### config.mk
export PLATFORM = asap7
export DESIGN_NAME = alu8_seq_ctrl
export DESIGN_NICKNAME = d
export VERILOG_FILES = /design/src/rtl/alu8_seq_ctrl.sv
export SDC_FILE = /design/constraint.sdc
export NUM_CORES = 1
export LEC_CHECK = 0
export BUFFER_PORTS_ARGS = -buffer_cell BUFx2_ASAP7_75t_R
export CAP_MARGIN = 20
export CELL_PAD_IN_SITES_DETAIL_PLACEMENT = 1
export CELL_PAD_IN_SITES_GLOBAL_PLACEMENT = 1
export CORE_MARGIN = 2.5
export CORE_UTILIZATION = 52
export CORNER = TC
export CTS_BUF_LIST = BUFx8_ASAP7_75t_R
export CTS_CLUSTER_SIZE = 25
export DETAILED_ROUTE_END_ITERATION = 6
export GPL_TIMING_DRIVEN = 0
export PLACE_DENSITY = 0.93
export SETUP_SLACK_MARGIN = 40.0
export SYNTH_ARGS = -nofsm -noshare
export SYNTH_HDL_FRONTEND = slang
export SYNTH_SLANG_ARGS = --single-unit
export TNS_END_PERCENT = 1
### constraint.sdc
# times in ps, capacitances in fF
create_clock -name clk -period 710 [get_ports clk]
set_clock_uncertainty 20 [all_clocks]
set_input_delay 71 -clock clk [delete_from_list [all_inputs] [get_ports clk]]
set_output_delay 71 -clock clk [all_outputs]
set_load 10 [all_outputs]
### src/rtl/alu8_seq_ctrl.sv
// Sequential 8-bit ALU: operands latched on accept, one 2-bit slice per cycle
// through a shared slice datapath, result and flags registered on completion.
module alu8_seq_ctrl (
  input  logic       clk,
  input  logic       rst_n,
  input  logic       start,
  input  logic [7:0] a,
  input  logic [7:0] b,
  input  logic [1:0] op,
  input  logic       cin,
  output logic       busy,
  output logic       done,
  output logic [7:0] result,
  output logic       cout,
  output logic       ovf,
  output logic       zero
);

  typedef enum logic [1:0] {
    ST_IDLE = 2'd0,
    ST_RUN  = 2'd1,
    ST_DONE = 2'd2
  } state_t;

  localparam logic [1:0] OP_ADD = 2'b00;
  localparam logic [1:0] OP_XOR = 2'b01;
  localparam logic [1:0] OP_AND = 2'b10;

  // Returns {carry into upper bit, carry out, slice result[1:0]}; carries are 0 unless ADD.
  function automatic logic [3:0] slice_eval(input logic [1:0] sa, input logic [1:0] sb,
                                            input logic [1:0] sop, input logic sc);
    logic [1:0] lo;
    logic [1:0] hi;
    lo = 2'b00;
    hi = 2'b00;
    case (sop)
      OP_ADD: begin
        lo = {1'b0, sa[0]} + {1'b0, sb[0]} + {1'b0, sc};
        hi = {1'b0, sa[1]} + {1'b0, sb[1]} + {1'b0, lo[1]};
        slice_eval = {lo[1], hi[1], hi[0], lo[0]};
      end
      OP_XOR:  slice_eval = {2'b00, sa ^ sb};
      OP_AND:  slice_eval = {2'b00, sa & sb};
      default: slice_eval = {2'b00, sa};
    endcase
  endfunction

  state_t     state_r, state_next_s;
  logic       accept_s;
  logic [1:0] idx_r;
  logic       carry_r;
  logic [7:0] acc_r, acc_next_s;
  logic [7:0] a_r, b_r;
  logic [1:0] op_r;
  logic       cin_r;
  logic [2:0] slice_sel_s;
  logic       carry_in_s;
  logic [3:0] slice_s;
  logic       busy_r, done_r, cout_r, ovf_r, zero_r;
  logic [7:0] result_r;

  // Next-state decode and accept detection.
  always_comb begin
    state_next_s = state_r;
    accept_s     = 1'b0;
    case (state_r)
      ST_IDLE: begin
        if (start) begin
          state_next_s = ST_RUN;
          accept_s     = 1'b1;
        end else begin
          state_next_s = ST_IDLE;
        end
      end
      ST_RUN: begin
        if (idx_r == 2'd3) begin
          state_next_s = ST_DONE;
        end else begin
          state_next_s = ST_RUN;
        end
      end
      ST_DONE: begin
        if (start) begin
          state_next_s = ST_RUN;
          accept_s     = 1'b1;
        end else begin
          state_next_s = ST_IDLE;
        end
      end
      default: state_next_s = ST_IDLE;
    endcase
  end

  // Slice datapath: select the current slice, pick its carry-in, merge into accumulator.
  always_comb begin
    slice_sel_s = {idx_r, 1'b0};
    if (idx_r == 2'd0) begin
      carry_in_s = cin_r;
    end else begin
      carry_in_s = carry_r;
    end
    slice_s    = slice_eval(a_r[slice_sel_s +: 2], b_r[slice_sel_s +: 2], op_r, carry_in_s);
    acc_next_s = acc_r;
    acc_next_s[slice_sel_s +: 2] = slice_s[1:0];
  end

  // State register.
  always_ff @(posedge clk or negedge rst_n) begin
    if (!rst_n) begin
      state_r <= ST_IDLE;
    end else begin
      state_r <= state_next_s;
    end
  end

  // Operand latch, slice sequencing and completion registers.
  always_ff @(posedge clk or negedge rst_n) begin
    if (!rst_n) begin
      a_r      <= 8'h00;
      b_r      <= 8'h00;
      op_r     <= 2'b00;
      cin_r    <= 1'b0;
      idx_r    <= 2'd0;
      carry_r  <= 1'b0;
      acc_r    <= 8'h00;
      result_r <= 8'h00;
      cout_r   <= 1'b0;
      ovf_r    <= 1'b0;
      zero_r   <= 1'b0;
      busy_r   <= 1'b0;
      done_r   <= 1'b0;
    end else begin
      busy_r <= (state_next_s == ST_RUN);
      done_r <= (state_next_s == ST_DONE);
      if (accept_s) begin
        a_r     <= a;
        b_r     <= b;
        op_r    <= op;
        cin_r   <= cin;
        idx_r   <= 2'd0;
        carry_r <= 1'b0;
      end else if (state_r == ST_RUN) begin
        acc_r   <= acc_next_s;
        carry_r <= slice_s[2];
        idx_r   <= idx_r + 2'd1;
        // Slice 3 completes the operation: all outputs update together.
        if (idx_r == 2'd3) begin
          result_r <= acc_next_s;
          cout_r   <= slice_s[2];
          ovf_r    <= slice_s[3] ^ slice_s[2];
          zero_r   <= (acc_next_s == 8'h00);
        end
      end
    end
  end

  assign busy   = busy_r;
  assign done   = done_r;
  assign result = result_r;
  assign cout   = cout_r;
  assign ovf    = ovf_r;
  assign zero   = zero_r;

endmodule

==> flow_summary.yaml, run 1 <==
run_status:
  outcome: "finished clean"
logic_synthesis:
  async_reset_ff_share_pct: 100
  netlist_area_um2: 32.6
  synth_cell_types: 32
  synth_seq_cells: 41
  synthAdderAreaFrac_pct: 1.25
  yosys.area.top_type: "DFFASRHQNx1"
  syn_inst: 216
  yosys.area_share.simple_pct: 20.9
  synth_comb_area_leader: "compound AO/OA/AOI/OAI gates"
  syn_avg_cell_area_um2: 0.151
  seq_area_frac_synth_pct: 47.7
  yosys-top-cells-area: "DFFASRHQNx1 48%, AO21x1 7.0%, AND2x2 5.1%"
  yosys_warnings: 1
  synth_top_area_share_pct: 47.7
  yosysMostFrequentCell: "DFFASRHQNx1"
  synth_commonest_cells: "41 x DFFASRHQNx1, 26 x AO21x1, 22 x INVx1, 19 x AND2x2, 17 x NAND2x1"
  synth_ff_type: "DFFASRHQNx1"
  synthXorXnorAreaFrac_pct: 0
  synth_compound_area_share_pct: 23.9
cells_and_area:
  seq_area_um2: 15.5
  fillers: 443
  multi_input_area_um2: 15.0
  syn_to_final_growth_pct: 21.2
  layout.nets: 321
  drive_above_1_share_pct: 33.6
  diodes: 0
timing:
  period_share_pct: 70.7
  drv_slew: 0
  slew_headroom_pct: 43.5
  setup_ws_ps: 208
  setup_violations: 0
  rsz0062_at_grt: "no"
  period_needed_ps: 502
  finalSetupTns_ps: 0
  fmax_ghz: 1.99
  worst_pin_slew_ps: 181
  finalHoldViolations: 0
worst_hold_path:
  whs_path_depth: 2
  holdPathEnd: "b_r[2]$_DFFE_PN0P_"
  min-delay-start: "b[2]"
  hold_path_class: "in2reg"
clock_network:
  clkSinkCount: 41
  cts_resized: 0
  cts-hold-fix-buffers: 0
  clk_pin_slew_ps: 17
  cts_tree: "built"
  clk_latency_ps: 48
  cts_made_buffers: 5
  htree_levels: 2
  post-cts-setup-buffer-count: 0
  root_buffer: "BUFx8"
  clk_path_buf_depth: 2
route:
  wl_per_cell_um: 1.97
  ant_nets: 0
  top_layer_used: "M5"
  drtIter0Drc: 54
  firstDrtPassIters: 3
  drc: 0
  wl_m3_um: 348
  route.m4.wl_um: 65
  vias: 2203
  wl_um: 699
  viasPerCell: 6.22
  m2_length_um: 250
global_route:
  grt_max_degree: 42
  grt_use_total_pct: 5.19
  gr-total-overflow: 0
  grt_pass1_vias: 2236
  grt_pass1_wl_um: 1110
critical_path:
  critPathRequiredTime_ps: 733
  r2r_end: "zero$_DFFE_PN0P_"
  r2r-start: "idx_r[0]$_DFFE_PN0P_"
  endpoint_kind: "flop"
  crit_path_top_delay_cell: "DFFASRHQNx1"
  critPathLaunchType: "flop"
  path_cells: "INVx1 > OA211x2 > NOR2x1 > INVx1 > FAx1 > INVx1 > FAx1 > OR2x2 > OA31x2 > AND2x2 > AO21x1 > AO32x2"
  path_common_cell: "INVx1"
  critPathLaunch: "idx_r[0]$_DFFE_PN0P_"
  r2r_slack_ps: 208
  cpPeakStageDelay_ps: 64
  path_class: "reg2reg"
  path_max_fanout: 9
  r2r_cells: 12
  worstPathArrival_ps: 525
die:
  start_util_pct: 55.0
  ioPinCount: 35
  die_x_um: 12.9
  die_y_um: 12.9
  core-area_um2: 59.2
  dieArea_um2: 167
  rows: 28
power:
  power.total_mw: 0.465
  irDropWorstVdd_mv: 2.61
  p_leak_nw: 25.0
  power_density_nw_per_um2: 11800
job:
  drv_cap: 0
placement:
  pre_cts_slack_ps: 213
  hpwl_um: 565
  gp_congestion: 0.544
  port_buffers: 34
[final cells by class]
| cell class | count | share of cell area, % |
|---|---|---|
| tie cells | 41 | 4.54 |
| flip-flops and latches | 41 | 39.4 |
| clock inverters | 3 | 0.406 |
| inverters | 25 | 2.92 |
| repair buffers | 34 | 6.28 |
| multi-input cells | 141 | 38.0 |
| clock buffers | 5 | 2.22 |
| plain buffers | 8 | 2.14 |
| well taps | 56 | 4.14 |
[worst max-delay path by stage]
stage | end | slack (ps) | cells past startpoint
after floorplan | zero$_DFFE_PN0P_ | 244 | 13
after global placement | zero$_DFFE_PN0P_ | 225 | 12
after detailed placement | zero$_DFFE_PN0P_ | 213 | 12
after CTS | zero$_DFFE_PN0P_ | 210 | 12
after global routing | zero$_DFFE_PN0P_ | 193 | 12
final | zero$_DFFE_PN0P_ | 208 | 12
[critical path, delay by kind of cell (launching register included)]
family,cells,cell delay [ps]
flops,1,64
compound gates,4,160
fa+ha+maj,2,97
buf+inv,3,81
simple gates,3,72
[placed cells by master (no fill, tap or decap)]
master and n:
NAND2x2 1, AND3x2 1, OA21x2 7, DFFASRHQNx1 41, NAND3x1 1, AND2x4 2
FAx1 2, NOR2x1 14, OR3x1 6, AO32x2 1, OA22x2 2, AND3x1 7
OR2x2 3, OAI21x1 4, AND5x1 2, AND2x2 19, INVx2 4, AOI21x1 12
AO21x1 26, TIEHIx1 41, OA211x2 4, BUFx12f 1, AO31x2 1, AO211x2 6
BUFx6f 1, OA31x2 1, AND4x1 1, NAND2x1 17, AOI211x1 1, BUFx8 5
INVx3 1, INVx1 23, BUFx2 40
[sequential cells by signal (all words and copies together), names as in the netlist, 2 cells and up]
name,count
op_r,2
idx_r,2
result,8
acc_r,6
b_r,8
a_r,8
[per-layer routing]
metal	up-vias	GRT usage (%)
M2	1247	10.3
M5	0	1.95
M3	91	10.5
M4	30	2.63
M7	-	0
M6	0	0
M1	835	-
[cells by family after synthesis]
logic type	after synthesis
other cells	1
simple gates	74
flops	41
fa+ha+maj	2
buf+inv	33
compound gates	65
[power breakdown]
group	total (mW)	switching (mW)	internal (mW)	leakage, nW
combinational	0.281	0.165	0.116	16.5
sequential	0.136	0.0235	0.113	7.13
clock	0.0485	0.0235	0.0250	1.32
[per-stage QoR]
| step | hold slack [ps] | instances | util [%] | area [um2] |
|---|---|---|---|---|
| final | 21.9 | 354 | 66.7 | 39.5 |
| after floorplan | 29.8 | 256 | - | 34.3 |
| after global placement | 36.4 | 346 | 64.9 | 38.4 |
| after CTS | 22.7 | 354 | 66.7 | 39.5 |
| after detailed placement | 37.4 | 346 | 64.9 | 38.4 |
| after global routing | 22.2 | 354 | 66.7 | 39.5 |
(Power assumes the default switching activity.)
==> run 2, diff against run 1 <==
--- a/config.mk
+++ b/config.mk
@@ -10,13 +10,13 @@
 export CELL_PAD_IN_SITES_DETAIL_PLACEMENT = 1
 export CELL_PAD_IN_SITES_GLOBAL_PLACEMENT = 1
 export CORE_MARGIN = 2.5
-export CORE_UTILIZATION = 52
+export CORE_UTILIZATION = 48
 export CORNER = TC
 export CTS_BUF_LIST = BUFx8_ASAP7_75t_R
 export CTS_CLUSTER_SIZE = 25
 export DETAILED_ROUTE_END_ITERATION = 6
 export GPL_TIMING_DRIVEN = 0
-export PLACE_DENSITY = 0.93
+export PLACE_DENSITY = 0.87
 export SETUP_SLACK_MARGIN = 40.0
 export SYNTH_ARGS = -nofsm -noshare
 export SYNTH_HDL_FRONTEND = slang
==> constraint.sdc (replaced) <==
# times in ps, capacitances in fF
create_clock -name clk -period 500 [get_ports clk]
set_clock_uncertainty 20 [all_clocks]
set_input_delay 50 -clock clk [delete_from_list [all_inputs] [get_ports clk]]
set_output_delay 50 -clock clk [all_outputs]
set_load 10 [all_outputs]
==> flow_summary.yaml, run 2 (synthesis gave the netlist of run 1 again) <==
timing:
  setup_violations: 0
  worst_pin_slew_ps: 179
  finalSetupTns_ps: 0
  period_share_pct: 92.2
  finalHoldViolations: 2
  fmax_ghz: 2.17
  setup_ws_ps: 39.0
  holdWs_ps: -1.22
  period_needed_ps: 461
  drv_slew: 0
  slew_headroom_pct: 44.1
  rsz0062_at_grt: "yes"
clock_network:
  clk_latency_ps: 50
  clkSinkCount: 41
  root_buffer: "BUFx8"
  htree_levels: 2
  clk_path_buf_depth: 2
  clk_pin_slew_ps: 19
  cts_tree: "built"
  cts_made_buffers: 5
die:
  core-area_um2: 63.8
  die_y_um: 13.2
  start_util_pct: 51.0
  die_x_um: 13.2
  rows: 29
  ioPinCount: 35
  dieArea_um2: 175
global_route:
  grt_pass1_vias: 2149
  grt_use_total_pct: 4.66
  grt_pass1_wl_um: 1070
  gr-total-overflow: 0
  grt_max_degree: 42
cells_and_area:
  final_util_pct: 66.0
  layout.nets: 341
  fillers: 474
  syn_to_final_growth_pct: 29.4
  layout.cells.most_common: "BUFx2"
  drive_above_1_share_pct: 39.6
  final_area_um2: 42.1
  diodes: 0
  final_cell_mix: "42 x BUFx2, 41 x DFFASRHQNx1, 41 x TIEHIx1"
placement:
  hpwl_um: 518
  placed_area_um2: 38.6
  gp_congestion: 0.539
  port_buffers: 34
  pre_cts_slack_ps: 11.8
power:
  p_leak_nw: 28.4
  power_density_nw_per_um2: 17300
  irDropWorstVdd_mv: 4.05
worst_hold_path:
  whs_path_depth: 2
  hold_path_class: "in2reg"
route:
  wl_per_cell_um: 2.02
  route.m4.wl_um: 73
  wl_um: 761
  firstDrtPassIters: 3
  wl_m3_um: 390
  drc: 0
  drtIter0Drc: 117
  viasPerCell: 6.18
  m2_length_um: 267
  vias: 2323
  ant_nets: 0
critical_path:
  endpoint: "zero$_DFFE_PN0P_"
  r2r_cells: 12
  r2r_end: "zero$_DFFE_PN0P_"
  critPathRequiredTime_ps: 512
  r2r-start: "idx_r[0]$_DFFE_PN0P_"
  critPathLaunchType: "flop"
  critPathLaunch: "idx_r[0]$_DFFE_PN0P_"
  r2r_slack_ps: 39
  worstPathArrival_ps: 473
  path_max_fanout: 9
  endpoint_kind: "flop"
  path_class: "reg2reg"
run_status:
  outcome: "complete, but fails checks"
  violations: "negative hold slack"
job:
  drv_cap: 0
-- run 2: cell types whose count changed in the layout (fill, tap and decap cells not counted), sizes merged --
cell     previous run  this run
CKINVDC             0         1
BUF                47        67
INV                28        27
-- run 2: layout make-up --
type / instances / area [um2] / share of cell area [%]
clock inverter: 3 / 0.452 / 1.07
tie: 41 / 1.79 / 4.26
multi-input combinational: 141 / 15.2 / 36.0
timing repair buffer: 54 / 4.37 / 10.4
clock buffer: 5 / 0.875 / 2.08
tap: 58 / 1.69 / 4.01
sequential: 41 / 15.5 / 36.9
buffer: 8 / 1.01 / 2.39
inverter: 25 / 1.22 / 2.91
-- run 2: worst min path at each step --
stage / endpoint / from / slack [ps]
2_1_floorplan: a_r[0]$_DFFE_PN0P_ / rst_n / 9
3_3_place_gp: cout$_DFFE_PN0P_ / cout$_DFFE_PN0P_ / 36
3_5_place_dp: ovf$_DFFE_PN0P_ / ovf$_DFFE_PN0P_ / 37
4_1_cts: a_r[3]$_DFFE_PN0P_ / a[3] / 0.6
5_1_grt: a_r[0]$_DFFE_PN0P_ / a[0] / -0.4
6_report: a_r[5]$_DFFE_PN0P_ / a[5] / -1
-- run 2: through the flow --
| step | instances | power (mW) |
|---|---|---|
| after floorplan | 256 | 0.536 |
| after global placement | 348 | 0.587 |
| after detailed placement | 348 | 0.592 |
| after CTS | 361 | 0.681 |
| after global routing | 376 | 0.753 |
| final | 376 | 0.728 |
-- run 2: what timing repair did --
| item | CTS | global route |
|---|---|---|
| hold buffers | 0 | 3 |
| endpoints found under the hold margin | 0 | 3 |
| pin swaps | 2 | 6 |
| cloned | 0 | 1 |
| gates resized for setup | 5 | 6 |
| setup buffers | 5 | 11 |
| setup endpoints to repair | 3 | 3 |
-- run 2: worst max-delay path: stages (launching register included) --
cell,delay (ps)
DFFASRHQNx1,72
INVx2,28
OA211x2,53
NOR2x2,15
INVx2,10
FAx1,29
INVx1,22
FAx1,40
OR2x2,26
OA31x2,33
AO31x2,27
AND5x1,39
AO32x2,28
-- run 2: power breakdown --
group | internal, mW | total, mW | switching (mW)
sequential | 0.160 | 0.193 | 0.0335
combinational | 0.210 | 0.461 | 0.251
clock | 0.0369 | 0.0741 | 0.0372
-- run 2: routing by layer --
layer | vias up | part of all wire [%] | track usage (%)
M2 | 1296 | 35 | 9.57
M3 | 124 | 51 | 9.17
M7 | - | 0 | 0
M4 | 28 | 9.6 | 2.30
M1 | 875 | - | -
M6 | 0 | 0 | 0
M5 | 0 | 3.9 | 1.68
==> run 3, diff against run 2 <==
--- a/config.mk
+++ b/config.mk
@@ -9,14 +9,15 @@
 export CAP_MARGIN = 20
 export CELL_PAD_IN_SITES_DETAIL_PLACEMENT = 1
 export CELL_PAD_IN_SITES_GLOBAL_PLACEMENT = 1
+export CORE_ASPECT_RATIO = 1.75
 export CORE_MARGIN = 2.5
-export CORE_UTILIZATION = 48
+export CORE_UTILIZATION = 40
 export CORNER = TC
 export CTS_BUF_LIST = BUFx8_ASAP7_75t_R
 export CTS_CLUSTER_SIZE = 25
 export DETAILED_ROUTE_END_ITERATION = 6
 export GPL_TIMING_DRIVEN = 0
-export PLACE_DENSITY = 0.87
+export PLACE_DENSITY = 0.76
 export SETUP_SLACK_MARGIN = 40.0
 export SYNTH_ARGS = -nofsm -noshare
 export SYNTH_HDL_FRONTEND = slang
==> flow_summary.yaml, run 3 (synthesis gave the netlist of run 1 again) <==
die:
  ioPinCount: 35
  start_util_pct: 41.6
  die_x_um: 11.8
  dieArea_um2: 200
  core-area_um2: 78.4
  die_y_um: 16.9
  rows: 43
timing:
  fmax_ghz: 2.20
  period_needed_ps: 454
  slew_headroom_pct: 43.0
  drv_slew: 0
  worst_pin_slew_ps: 182
  finalHoldViolations: 0
  setup_ws_ps: 46.3
  rsz0062_at_grt: "yes"
  period_share_pct: 90.7
  setup_violations: 0
  finalSetupTns_ps: 0
route:
  firstDrtPassIters: 3
  viasPerCell: 5.42
  wl_per_cell_um: 1.72
  vias: 2139
  drtIter0Drc: 81
  wl_um: 679
  drc: 0
  ant_nets: 0
run_status:
  outcome: "finished clean"
critical_path:
  endpoint: "zero$_DFFE_PN0P_"
  r2r-start: "idx_r[0]$_DFFE_PN0P_"
  critPathRequiredTime_ps: 511
  critPathLaunch: "idx_r[0]$_DFFE_PN0P_"
  endpoint_kind: "flop"
  r2r_slack_ps: 46
  worstPathArrival_ps: 465
  path_class: "reg2reg"
  path_max_fanout: 9
  critPathLaunchType: "flop"
  r2r_cells: 12
  r2r_end: "zero$_DFFE_PN0P_"
power:
  p_comb_share_pct: 62.2
  p_int_mw: 0.396
  power_density_nw_per_um2: 16600
  irDropWorstVdd_mv: 4.08
  swShare_pct: 43.1
  p_sw_mw: 0.300
  p_leak_nw: 27.2
  clock_power_share_pct: 10.3
  p_seq_share_pct: 27.6
job:
  drv_cap: 0
clock_network:
  clk_path_buf_depth: 2
  clkSinkCount: 41
  clk_latency_ps: 49
  cts_tree: "built"
  cts_made_buffers: 5
  htree_levels: 2
  root_buffer: "BUFx8"
  clk_pin_slew_ps: 15
global_route:
  grt_max_degree: 42
  grt_pass1_vias: 2201
  gr-total-overflow: 0
  grt_pass1_wl_um: 1080
  grt_use_total_pct: 4.32
placement:
  dp_cells: 376
  gp_congestion: 0.493
  pre_cts_slack_ps: 6.45
  port_buffers: 34
  hpwl_um: 550
cells_and_area:
  final_cell_mix: "41 x DFFASRHQNx1, 41 x TIEHIx1, 40 x BUFx2"
  diodes: 0
  fin_cells: 395
  syn_to_final_growth_pct: 28.4
  drive_above_1_share_pct: 36.9
  layout.nets: 333
  final_util_pct: 53.4
worst_hold_path:
  hold_path_class: "in2reg"
## run 3: cell count changes in the layout (fill, tap and decap cells not counted), moves of 2 or more
cell   previous run  this run
INVx2             5         3
BUFx3            15        10
BUFx2            42        40
INVx1            20        22
## run 3: how the worst min path moves through the flow
| stage | slack, ps | cells after the start | from | end |
|---|---|---|---|---|
| after floorplan | 9 | 0 | rst_n | a_r[0]$_DFFE_PN0P_ |
| after global placement | 37 | 1 | ovf$_DFFE_PN0P_ | ovf$_DFFE_PN0P_ |
| after detailed placement | 37 | 1 | ovf$_DFFE_PN0P_ | ovf$_DFFE_PN0P_ |
| after CTS | 1 | 2 | b[6] | b_r[6]$_DFFE_PN0P_ |
| after global routing | 0.3 | 2 | cin | cin_r$_DFFE_PN0P_ |
| final | 2 | 2 | b[6] | b_r[6]$_DFFE_PN0P_ |
## run 3: layout make-up
| type | count | area [um2] |
|---|---|---|
| fill | 562 | 36.5 |
| sequential | 41 | 15.5 |
| multi-input combinational | 141 | 15.1 |
| timing repair buffer | 46 | 3.57 |
| tap | 86 | 2.51 |
| tie | 41 | 1.79 |
| inverter | 25 | 1.20 |
| clock buffer | 6 | 1.05 |
| buffer | 8 | 1.01 |
| clock inverter | 1 | 0.0437 |
## run 3: power groups by stage
stage | Clock, mW | Sequential, mW | Combinational [mW]
6_report | 0.0714 | 0.192 | 0.433
5_1_grt | 0.0755 | 0.196 | 0.453
4_1_cts | 0.0726 | 0.193 | 0.425
3_5_place_dp | 0 | 0.194 | 0.399
3_3_place_gp | 0 | 0.194 | 0.393
2_1_floorplan | 0 | 0.189 | 0.347
## run 3: worst max-delay path: stages (launching register included)
cell and delay (ps):
DFFASRHQNx1 70, INVx2 27, OA211x2 50, NOR2x1 15, INVx1 13, FAx1 30, INVx1 22, FAx1 40
OR2x2 25, OA31x2 32, AO31x2 25, AND5x1 38, AO32x2 28
## run 3: repair_timing
action,in CTS,in global routing
setup buffers,7,4
hold buffers,0,1
pin swaps,4,5
endpoints found under the hold margin,0,1
setup endpoints to repair,3,3
cloned,0,0
resized for setup,4,3
## run 3: routing by layer
layer | GRT usage [%] | vias up | wire (um)
M4 | 1.56 | 21 | 41
M1 | - | 858 | -
M5 | 2.12 | 0 | 36
M2 | 6.95 | 1194 | 207
M3 | 10.2 | 66 | 393
M7 | 0 | - | 0
M6 | 0 | 0 | 0
## run 3: through the flow
stage | hold WS [ps] | power [mW] | cell area [um2]
2_1_floorplan | 8.84 | 0.536 | 34.4
3_3_place_gp | 36.8 | 0.587 | 39.4
3_5_place_dp | 37.1 | 0.593 | 39.4
4_1_cts | 1.08 | 0.690 | 41.3
5_1_grt | 0.324 | 0.725 | 41.8
6_report | 2.29 | 0.696 | 41.8
